--- config.mk ---
export PLATFORM = ihp-sg13g2
export DESIGN_NAME = vending_machine_param
export DESIGN_NICKNAME = d
export VERILOG_FILES = /design/src/rtl/vending_machine_param.sv
export SDC_FILE = /design/constraint.sdc
export NUM_CORES = 1
export LEC_CHECK = 0
export BUFFER_PORTS_ARGS = -buffer_cell sg13g2_buf_2
export CAP_MARGIN = 15
export CORE_AREA = 25 25 88 91
export DETAILED_ROUTE_END_ITERATION = 8
export DIE_AREA = 0 0 113 116
export GPL_TIMING_DRIVEN = 0
export PLACE_DENSITY = 0.58
export REMOVE_ABC_BUFFERS = 1
export SYNTH_ARGS = -nofsm -noshare
export SYNTH_HDL_FRONTEND = slang
export SYNTH_SLANG_ARGS = --single-unit
--- constraint.sdc ---
create_clock -name clk_i -period 0.8 [get_ports clk_i]
set_input_delay 0.16 -clock clk_i [delete_from_list [all_inputs] [get_ports clk_i]]
set_output_delay 0.16 -clock clk_i [all_outputs]
set_load 0.05 [all_outputs]
--- src/rtl/vending_machine_param.sv ---
// vending_machine_param: coin-credit vending FSM with a parametrised price, a one-cycle vend pulse and serial 5c change.
// Optional VEND_COUNT_EN macro adds a wrapping vend counter output.
module vending_machine_param #(
  parameter int PRICE    = 3,
  parameter int CREDIT_W = 4,
  parameter int CNT_W    = 8
) (
  input  logic                clk_i,
  input  logic                reset_i,
  input  logic                coin_valid_i,
  input  logic [1:0]          coin_i,
  input  logic                cancel_i,
  output logic                vend_o,
  output logic                change_o,
  output logic                coin_reject_o,
  output logic                busy_o,
  output logic [CREDIT_W-1:0] credit_o
`ifdef VEND_COUNT_EN
  ,
  output logic [CNT_W-1:0]    vend_count_o
`endif
);
  localparam logic [1:0] COLLECT = 2'd0;
  localparam logic [1:0] VEND    = 2'd1;
  localparam logic [1:0] CHANGE  = 2'd2;
  localparam logic [CREDIT_W:0]   PRICE_W = (CREDIT_W+1)'(PRICE);
  localparam logic [CREDIT_W-1:0] PRICE_C = CREDIT_W'(PRICE);
  if (PRICE < 1 || PRICE > (1 << CREDIT_W) - 5 || CNT_W < 1) begin : g_bad_params
    $error("vending_machine_param: PRICE must be 1..2**CREDIT_W-5 and CNT_W >= 1");
  end
  logic [1:0]          state_q, state_d;
  logic [CREDIT_W-1:0] credit_q, credit_d;
  logic [CREDIT_W:0]   coin_val, sum;
  logic                accept;
  assign accept   = coin_valid_i && coin_i != 2'b00 && state_q == COLLECT;
  // 01 and 10 already encode 1 and 2 units; only the 25c code needs remapping
  assign coin_val = coin_i == 2'b11 ? (CREDIT_W+1)'(5) : {{(CREDIT_W-1){1'b0}}, coin_i};
  assign sum      = {1'b0, credit_q} + (accept ? coin_val : '0);
  always_comb begin
    state_d  = state_q;
    credit_d = credit_q;
    case (state_q)
      COLLECT: begin
        credit_d = sum[CREDIT_W-1:0];
        state_d  = sum >= PRICE_W ? VEND : (cancel_i && sum != '0) ? CHANGE : COLLECT;
      end
      VEND: begin
        credit_d = credit_q - PRICE_C;
        state_d  = credit_q != PRICE_C ? CHANGE : COLLECT;
      end
      CHANGE: begin
        credit_d = credit_q - 1'b1;
        state_d  = credit_q == CREDIT_W'(1) ? COLLECT : CHANGE;
      end
      default: begin
        credit_d = '0;
        state_d  = COLLECT;
      end
    endcase
  end
  always_ff @(posedge clk_i or posedge reset_i) begin
    if (reset_i) begin
      state_q  <= COLLECT;
      credit_q <= '0;
    end else begin
      state_q  <= state_d;
      credit_q <= credit_d;
    end
  end
  assign vend_o        = state_q == VEND;
  assign change_o      = state_q == CHANGE;
  assign busy_o        = state_q != COLLECT;
  assign coin_reject_o = coin_valid_i && coin_i != 2'b00 && state_q != COLLECT;
  assign credit_o      = credit_q;
`ifdef VEND_COUNT_EN
  logic [CNT_W-1:0] cnt_q;
  always_ff @(posedge clk_i or posedge reset_i) begin
    if (reset_i) cnt_q <= '0;
    else if (state_q == VEND) cnt_q <= cnt_q + 1'b1;
  end
  assign vend_count_o = cnt_q;
`endif
endmodule

-- Word level (Yosys, flattened, before mapping)
Cells that the tools add are included.
- add/sub/neg operators: 3
- reduce and logical (&&, ||, !) cells: 8
- equality and inequality tests: 5
- order comparisons: 1
- muxes and demuxes: 8
- operators by type and width (kind ; count):
    one-hot mux 4 bit (3 select lines) ; 1
    two-way mux 2 bit ; 4
    two-way mux 3 bit ; 2
    one-hot mux 2 bit (3 select lines) ; 1
    adder 4 x 3 -> 5 bit ; 1
    greater-or-equal comparator 5 x 2 -> 1 bit (second input constant) ; 1
    nonzero test 5 bit ; 1
    equality test 2 bit (second input constant) ; 2
    equality test 4 x 1 -> 1 bit (second input constant) ; 1
    logical AND 1 bit ; 4
    != test 4 x 2 -> 1 bit (second input constant) ; 1
    nonzero test 2 bit ; 2
    subtractor 4 x 1 -> 4 bit (second input constant) ; 1
    subtractor 4 x 2 -> 4 bit (second input constant) ; 1
    equality test 2 x 1 -> 1 bit (second input constant) ; 1
    zero test 2 bit ; 1
- bits of input ports: 6
- register bits: 6

-- Longest topological paths before layout
Gate-level depths: netlist of run 1.
- word-level depth: 10
- depth in mapped cells: 7
- gate-level depth less buffers: 5

-- Worst setup path after synthesis of run 1
Ideal clock, no wire load.
- path type: flip-flop to flip-flop
- start point: register state_q[1]
- end point: register credit_q[3], in the netlist credit_o[3]
- stages on the path, launching flop included: 5
- slack: -0.368 ns
- arrival: 1.049 ns
- required time: 0.681 ns
- period minus slack after synthesis: 1.168 ns
- cell sequence: dfrbpq_1 -> nor2b_1 -> a22oi_1 -> o21ai_1 -> nand2b_1
- RTL lines (item ; RTL line ; RTL):
    start: declaration ; 31 ; logic [1:0] state_q, state_d;
    start signal: assignment ; 66 ; state_q <= state_d;
    equality test 2 bit ; - ;
    via change_o ; 14 ; output logic change_o,
    one-hot mux 4 bit (3 select lines) ; 42 ; case (state_q)
    via credit_d[3] ; 32 ; logic [CREDIT_W-1:0] credit_q, credit_d;
    end signal: assignment ; 67 ; credit_q <= credit_d;
    end: declaration ; 32 ;
The timed path passes the listed nets, and every way through them passes these cells.

-- Worst setup path in the final report of run 1
- start point: register credit_q[1], in the netlist credit_o[1]
- end point: register credit_q[3], in the netlist credit_o[3]
- longest elaborated chain between the ends: 2
- ends and longest elaborated chain (item ; RTL line ; RTL):
    subtractor 4 x 1 -> 4 bit (tied with other cells) ; 52 ; credit_d = credit_q - 1'b1;
    one-hot mux 4 bit (3 select lines) (*) ; 42 ;
    via credit_d[3] ; 32 ;
Mark *: on every way through the listed nets, which the timed path passes. The rest lies on a longest branch.

==> flow_summary.ini, run 1 <==
[outcome]
status = finished, violations left
violations = negative setup slack

[sta]
fin_skew_ns = 0.001563
clock.fmax_mhz = 1010
timing_hold_violations_final = 0
drv_fanout = 0
max_slew_margin_pct = 91.74
fin_crit_ns = 0.9900
drv_slew = 0
setup_ws_ns = -0.1900
worst_pin_slew_ns = 0.2070
post-route-period-util_pct = 123.8
setup_violations = 9
rsz0062_at_grt = true

[worst_hold_path]
hold_path.class = in2reg
whs_path_depth = 4
worstHoldStart = cancel_i
hold_end = state_q[1]

[global_routing]
grt_usage_pct = 3.429
grt_max_degree = 9
overflow = 0
grt_antenna_before_repair = 0
grt_pass1_vias = 772
grt_pass1_wl_mm = 5.076

[clock_network]
ctsHtreeMaxLevel = 1
cts_tree = built
cts_root_buffer = buf_2
clk_pin_slew_worst_paths_ns = 0.04
cts_made_buffers = 3
clkLatencyLatePin_ns = 0.14
cts_num_sinks = 6
clk_path_buf_depth = 2

[final_layout]
n_antenna_cell = 0
multi_input_area_sq_um = 751.2
nets = 145
regArea_sq_um = 303.0
fin_cells = 137
n_fill_cell = 260
drive_gt1_share_pct = 35.04
final_util_pct = 43.53
syn_to_final_growth_pct = 45.98

[synthesis]
synthCells = 89
ys_types = 25
netlist_area_sq_um = 1196
ys_warn_count = 1
seq_area_frac_synth_pct = 24.58
ys_ff_latch = 6
syn_avg_cell_area_sq_um = 13.43

[critical_path]
cp_max_fo = 6
crit_type = reg2reg
rr_endpoint = credit_o[3]
timing.rr.start = credit_o[1]
regToRegSetupSlack_ns = -0.19
startpoint_type = flip-flop
arrival_ns = 1.02
end_kind = flip-flop
required_ns = 0.83
reg2reg_depth = 7

[route]
drc = 0
via_count = 816
drt_first_iter_violations = 82
drt_pass1_iterations = 4
postRouteAntennaNets = 0
wl_per_cell_um = 24.20
viasPerCell = 5.956
wl_mm = 3.315

[floorplan]
coreArea_sq_um = 4010
well_tap_count = 0
io_pins = 14
die-height_um = 116
initial_core_util_pct = 29.82
row_count = 17
die_w_um = 113
dieArea_sq_um = 13110

[power_and_ir_drop]
leakage_nw = 154.5
power_density_nw_per_um2 = 1948
power_mw = 3.401
peakVddDrop_mv = 8.643

[placed_design]
pre_cts_ws_ns = -0.4212
gp_congestion = 0.5091
dp_hpwl_mm = 2.167
numPortBuffers = 13
dp.cells = 108

[flow_run]
drv_cap = 0
==> final cells by class <==
cell class	instances	share of cell area, %
multi-input cells	72	43.04
repair buffers	53	36.38
flip-flops and latches	6	17.36
inverters	3	1.663
clock buffers	3	1.559
==> sequential cells by signal (all words and copies together), names as in the netlist <==
register and flops:
credit_o 4, state_q 2
==> layer usage <==
metal	vias to the layer above	GRT usage, %	part of all wire (%)	wire length, um
Metal1	417	-	-	-
Metal2	371	10.13	59	1940
Metal3	28	4.199	36	1194
Metal4	0	0	5.5	181
Metal5	-	0	0	0
==> synthesized netlist by cell type <==
cell type / count / area share, %
a21o_1: 3 / 3.2
a21oi_1: 6 / 4.6
a221oi_1: 3 / 3.6
a22oi_1: 2 / 1.8
and2_1: 1 / 0.76
and2_2: 1 / 0.91
buf_2: 1 / 0.76
buf_4: 1 / 1.2
buf_8: 6 / 12
dfrbpq_1: 6 / 25
inv_1: 3 / 1.4
mux2_1: 3 / 4.6
nand2_1: 7 / 4.2
nand2b_1: 3 / 2.3
nand3_1: 5 / 3.8
nand3b_1: 1 / 1.1
nand4_1: 5 / 4.6
nor2_1: 6 / 3.6
nor2_2: 2 / 1.8
nor2b_1: 2 / 1.5
nor3_1: 2 / 1.5
o21ai_1: 12 / 9.1
or2_1: 5 / 3.8
or3_1: 1 / 1.1
xor2_1: 2 / 2.4
==> where the power goes <==
group / switching (mW) / total (mW) / internal [mW]
sequential: 0.104 / 0.745 / 0.641
clock: 0.0638 / 0.137 / 0.0735
combinational: 1.24 / 2.52 / 1.28
==> how the worst max path moves through the flow <==
stage,startpoint,to,slack (ns),cells past startpoint
floorplan,credit_o[1],credit_o[2],-0.38,5
global placement,credit_o[1],credit_o[2],-0.33,5
detailed placement,credit_o[0],credit_o[2],-0.42,7
CTS,credit_o[1],credit_o[2],-0.17,6
global route,credit_o[1],credit_o[3],-0.25,7
finish,credit_o[1],credit_o[3],-0.19,7
==> worst max-delay path: stages (launching register included) <==
cell	delay [ns]
dfrbpq_2	0.22
buf_8	0.09
buf_2	0.07
nand4_1	0.10
nand4_1	0.12
nand4_1	0.13
o21ai_1	0.07
nand2b_1	0.09
==> cell usage in the layout (no fill, tap or decap) <==
cell	instances
a21o_1	3
nor3_1	1
and2_1	1
nor2b_2	2
nand3_1	5
and2_2	1
mux2_1	3
nand3b_1	1
or2_1	5
a21oi_1	5
nand2b_1	3
buf_16	1
a21oi_2	1
nor2_1	4
inv_1	2
or3_1	1
nand4_1	5
nand2_2	1
nand2_1	6
inv_8	1
buf_4	3
dfrbpq_1	1
a22oi_1	2
nor3_2	1
xor2_1	2
dfrbpq_2	5
buf_1	24
o21ai_1	12
buf_8	10
buf_2	18
nor2_2	4
a221oi_1	3
==> stage by stage <==
stage / hold WS, ns / TNS (ns) / cell area, sq um
finish: 0.2629 / -1.012 / 1745
global route: 0.2899 / -1.610 / 1745
CTS: 0.2499 / -0.6018 / 1608
detailed placement: 0.3463 / -1.985 / 1250
global placement: 0.3312 / -1.337 / 1149
floorplan: 0.3328 / -1.734 / 1031
==> cells by family after synthesis <==
kind of cell	after synthesis	synth area share, %
XOR/XNOR	2	2.428
AND/OR/NAND/NOR	41	30.96
AO/OA/AOI/OAI	26	22.30
multiplexers	3	4.553
flip-flops	6	24.58
buffers and inverters	11	15.18
==> what timing repair did <==
action | 4_1_cts | 5_1_grt
hold buffers | 0 | 0
endpoints found under the setup margin | 11 | 11
pin swaps | 16 | 5
resized for setup | 41 | 10
setup buffers | 19 | 10
Power figures use the tool's default switching activity.
==> run 2: changes to the inputs <==
==> constraint.sdc (replaced) <==
create_clock -name clk_i -period 0.8 [get_ports clk_i]
set_input_delay 0.16 -clock clk_i [delete_from_list [all_inputs] [get_ports clk_i]]
set_output_delay 0.16 -clock clk_i [all_outputs]
set_load 0.01 [all_outputs]
==> run 2 against run 1 <==
  * The run still ends with negative setup slack unresolved
  * First-iteration DRC count down 37%
  * Utilization decreased by 3.4 points
  * Cell count down 2.2%
  * Sequential cell count unchanged
  * Non-clock buffer count decreased by 3
  * Worst hold slack got worse by 0.0041 ns
  * Global-route usage decreased by 0.20 points
  * Design area down 7.8%
  * Die area did not move
  * Clock skew increased by 0.0015 ns
  * Via count fell by 3.2%
  * Setup slack lost 0.00090 ns
==> flow_summary.ini, run 2 (synthesis gave the netlist of run 1 again) <==
[route]
wirelength_metal2_mm = 1.789
wl_per_cell_um = 22.64
wl_mm = 3.034
via_count = 790
drc = 0
viasPerCell = 5.896
drt_pass1_iterations = 4
drt_first_iter_violations = 52
dr_wl_metal4_um = 99
postRouteAntennaNets = 0
wl_metal3_mm = 1.144

[critical_path]
cp_max_fo = 5
rr_endpoint = state_q[0]
end_kind = flip-flop
startpoint_type = flip-flop
reg2reg_depth = 7
arrival_ns = 1.02
crit_top_cell = buf_1
regToRegSetupSlack_ns = -0.19
crit_slowest_cell = dfrbpq_2
crit_type = reg2reg
required_ns = 0.83
timing.rr.start = credit_o[1]
critical-path-max-stage-delay_ns = 0.22
worstPathCellList = buf_8 > buf_1 > or2_1 > nor2_2 > a221oi_1 > buf_1 > and2_1

[outcome]
status = finished, violations left
violations = negative setup slack

[global_routing]
grt_usage_pct = 3.233
grt_pass1_wl_mm = 4.824
overflow = 0
grt_pass1_vias = 744
grt_max_degree = 9
grt_antenna_before_repair = 0

[placed_design]
gp_congestion = 0.5091
numPortBuffers = 13
dp.cells = 108
pre_cts_ws_ns = -0.4212
dp_hpwl_mm = 2.167
dpl_cell_area_sq_um = 1250

[clock_network]
clk_path_buf_depth = 2
clk_pin_slew_worst_paths_ns = 0.04
ctsHtreeMaxLevel = 1
hold_buffers = 0
cts_made_buffers = 3
cts_tree = built
cts_num_sinks = 6
cts_root_buffer = buf_2
clkLatencyLatePin_ns = 0.14

[sta]
setup_ws_ns = -0.1909
setup_violations = 6
worst_pin_slew_ns = 0.1975
drv_slew = 0
fin_crit_ns = 0.9909
max_slew_margin_pct = 92.12
setup-tns-final_ns = -0.8920
post-route-period-util_pct = 123.9
drv_fanout = 0
timing_hold_violations_final = 0
clock.fmax_mhz = 1009
rsz0062_at_grt = true
fin_skew_ns = 0.003101

[final_layout]
drive_gt1_share_pct = 35.07
fin_cells = 134
n_antenna_cell = 0
final_area_sq_um = 1609
final_common_cell = buf_2
largest_reg_flops = 4
mostFrequentLayoutCells = buf_2 (24), buf_1 (21), o21ai_1 (12)
syn_to_final_growth_pct = 34.60
nets = 142

[floorplan]
io_pins = 14
coreArea_sq_um = 4010
dieArea_sq_um = 13110
row_count = 17
initial_core_util_pct = 29.82
well_tap_count = 0
die-height_um = 116
die_w_um = 113

[worst_hold_path]
hold_end = state_q[1]
whs_path_depth = 4
hold_path.class = in2reg
worstHoldStart = cancel_i

[power_and_ir_drop]
peakVddDrop_mv = 6.726
power_mw = 2.785
power_density_nw_per_um2 = 1731
leakage_nw = 159.1

[flow_run]
drv_cap = 0
[run 2: cell types whose count changed in the layout (fill, tap and decap cells not counted)]
| cell | before | now |
|---|---|---|
| buf_2 | 18 | 24 |
| buf_8 | 10 | 6 |
| buf_1 | 24 | 21 |
| buf_16 | 1 | 0 |
| buf_4 | 3 | 2 |
| inv_4 | 0 | 1 |
| inv_8 | 1 | 0 |
| nor3_1 | 1 | 2 |
| nor3_2 | 1 | 0 |
[run 2: critical path: cells and delay by family, from the launching register on]
family                 cells  cell delay (ns)
AOI/OAI and AO/OA          1             0.18
buffers and inverters      3             0.27
DFF                        1             0.22
and+or+nand+nor            3             0.22
[run 2: per-stage QoR]
stage	util, %	hold slack [ns]
floorplan	-	0.3311
global placement	28.64	0.3312
detailed placement	31.18	0.3463
CTS	37.38	0.2499
global route	40.14	0.2882
finish	40.14	0.2588
[run 2: cell type report]
class	instances	area, sq um
Timing Repair Buffer	50	513.5
Fill cell	269	2400
Multi-Input combinational cell	72	743.9
Clock buffer	3	27.22
Inverter	3	21.77
Sequential cell	6	303.0
[run 2: worst max path at each step]
stage	start	endpoint	slack [ns]	cells after the start
detailed placement	credit_o[0]	credit_o[2]	-0.42	7
global placement	credit_o[1]	credit_o[2]	-0.33	5
floorplan	credit_o[1]	credit_o[2]	-0.22	5
CTS	credit_o[1]	credit_o[2]	-0.17	6
global route	credit_o[1]	state_q[1]	-0.26	7
finish	credit_o[1]	state_q[0]	-0.19	7
[run 2: power breakdown]
part | internal [mW] | switching [mW] | total, mW
Combinational | 1.02 | 0.892 | 1.91
Clock | 0.0735 | 0.0641 | 0.138
Sequential | 0.641 | 0.0990 | 0.740
Total | 1.73 | 1.05 | 2.79
[run 2: what timing repair did]
item	CTS	global route
setup endpoints to repair	10	10
gates resized for setup	30	7
pin swaps	16	2
setup buffers	16	10
[run 2: routing by layer]
| metal | part of all wire [%] | track usage [%] | vias up |
|---|---|---|---|
| Metal2 | 59 | 9.353 | 349 |
| Metal5 | 0 | 0 | - |
| Metal1 | - | - | 409 |
| Metal4 | 3.3 | 0 | 0 |
| Metal3 | 38 | 4.115 | 32 |
==> run 3: changes to the inputs <==
==> constraint.sdc (replaced) <==
create_clock -name clk_i -period 0.8 [get_ports clk_i]
set_input_delay 0.16 -clock clk_i [delete_from_list [all_inputs] [get_ports clk_i]]
set_output_delay 0.16 -clock clk_i [all_outputs]
set_load 0.1 [all_outputs]
==> run 3 against run 2 <==
  * The flow still finishes with violations (negative setup slack)
  * Sequential power increased by 2%
  * Setup slack got worse by 0.011 ns
  * Clock skew decreased by 0.0017 ns
  * Global-route usage increased by 0.27 points
  * Largest cell class unchanged
  * Largest power group unchanged
  * Highest routed layer unchanged
==> flow_summary.ini, run 3 (synthesis gave the netlist of run 1 again) <==
[route]
postRouteAntennaNets = 0
wl_mm = 3.289
drt_first_iter_violations = 101
drt_pass1_iterations = 4
viasPerCell = 6.097
wl_per_cell_um = 24.54
via_count = 817
drc = 0

[placed_design]
pre_cts_ws_ns = -0.4212
gp_congestion = 0.5091
dpl_cell_area_sq_um = 1250
dp_hpwl_mm = 2.167
numPortBuffers = 13
dp.cells = 108

[sta]
rsz0062_at_grt = true
max_slew_margin_pct = 91.32
fin_hold_ws_ns = 0.2624
post-route-period-util_pct = 125.3
timing_hold_violations_final = 0
worst_pin_slew_ns = 0.2176
drv_slew = 0
clock.fmax_mhz = 997.7
setup_ws_ns = -0.2023
drv_fanout = 0
fin_crit_ns = 1.002
fin_skew_ns = 0.001383
setup_violations = 9

[final_layout]
largest_reg_flops = 4
syn_to_final_growth_pct = 43.40
n_antenna_cell = 0
mostFrequentLayoutCells = buf_1 (23), buf_2 (18), o21ai_1 (12)
drive_gt1_share_pct = 33.58
final_area_sq_um = 1715
nets = 142
fin_cells = 134
final_common_cell = buf_1

[floorplan]
dieArea_sq_um = 13110
coreArea_sq_um = 4010
die_w_um = 113
initial_core_util_pct = 29.82
row_count = 17
well_tap_count = 0
io_pins = 14
die-height_um = 116

[power_and_ir_drop]
power_density_nw_per_um2 = 2142
internal-power_mw = 1.976
combPwrFrac_pct = 75.8
swShare_pct = 46.22
p_sw_mw = 1.698
leakage_nw = 156.3
peakVddDrop_mv = 7.241
p_clk_share_pct = 3.7
seqPwrFrac_pct = 20.5

[critical_path]
arrival_ns = 1.03
critical-path-max-stage-delay_ns = 0.22
cp_max_fo = 6
required_ns = 0.83
crit_type = reg2reg
end_kind = flip-flop
startpoint_type = flip-flop
crit_slowest_cell = nand4_1
worstPathCellList = buf_8 > buf_2 > nand3_1 > nand4_1 > a21oi_1 > o21ai_1 > nand2b_1

[clock_network]
hold_buffers = 0
clkLatencyLatePin_ns = 0.14
cts_num_sinks = 6
ctsHtreeMaxLevel = 1
cts_root_buffer = buf_2
clk_path_buf_depth = 2
clk_pin_slew_worst_paths_ns = 0.04
cts_tree = built
cts_made_buffers = 3

[global_routing]
busiest_layer = Metal2
use_metal2_pct = 10.34
grt_max_degree = 9
grt_usage_pct = 3.499
overflow = 0
use_metal3_pct = 4.283
grt_pass1_wl_mm = 5.140
use_metal4_pct = 0
grt_pass1_vias = 772
grt_antenna_before_repair = 0

[worst_hold_path]
hold_path.class = in2reg

[outcome]
violations = negative setup slack
status = finished, violations left

[flow_run]
drv_cap = 0
run 3: what timing repair did:
action	CTS	global route
gates resized for setup	43	2
endpoints found under the setup margin	13	12
pin swaps	16	2
setup buffers	17	9
run 3: final timing paths:
| path | from | endpoint | slack [ns] | cells after the start |
|---|---|---|---|---|
| max reg2reg | credit_o[1] | credit_o[3] | -0.20 | 7 |
| max | credit_o[1] | credit_o[3] | -0.20 | 7 |
| min reg2reg | credit_o[3] | credit_o[3] | 0.39 | 2 |
| max in group asynchronous | reset_i | credit_o[0] | 0.43 | 2 |
| min in group asynchronous | reset_i | credit_o[2] | 0.35 | 2 |
| min | cancel_i | state_q[1] | 0.26 | 4 |
run 3: per-stage QoR:
stage | TNS [ns] | power [mW] | util, %
floorplan | -4.093 | 2.101 | -
global placement | -1.671 | 2.403 | 28.64
detailed placement | -2.253 | 2.550 | 31.18
CTS | -0.7148 | 3.497 | 40.86
global route | -1.417 | 3.880 | 42.76
finish | -0.8626 | 3.674 | 42.76
run 3: power groups by stage:
stage / combinational, mW / clock, mW / sequential, mW
2_1_floorplan: 0.976 / 0 / 1.12
3_3_place_gp: 1.53 / 0 / 0.876
3_5_place_dp: 1.85 / 0 / 0.704
4_1_cts: 2.60 / 0.141 / 0.754
5_1_grt: 2.95 / 0.162 / 0.764
6_report: 2.79 / 0.136 / 0.752
run 3: per-layer routing:
metal / wire length [um] / part of all wire, % / up-vias
Metal5: 0 / 0 / -
Metal4: 268 / 8.1 / 0
Metal3: 1221 / 37 / 47
Metal2: 1799 / 55 / 359
Metal1: - / - / 411
run 3: area by class of cell:
| type | instances | area [sq um] |
|---|---|---|
| Sequential cell | 6 | 303.0 |
| Fill cell | 260 | 2295 |
| Multi-Input combinational cell | 72 | 743.9 |
| Timing Repair Buffer | 50 | 611.5 |
| Inverter | 3 | 29.03 |
| Clock buffer | 3 | 27.22 |
run 3: critical path, delay by kind of cell, from the launching register on:
kind                   cells  cell delay, ns
buffers and inverters      2            0.16
DFF                        1            0.21
AOI/OAI and AO/OA          2            0.20
and+or+nand+nor            3            0.32
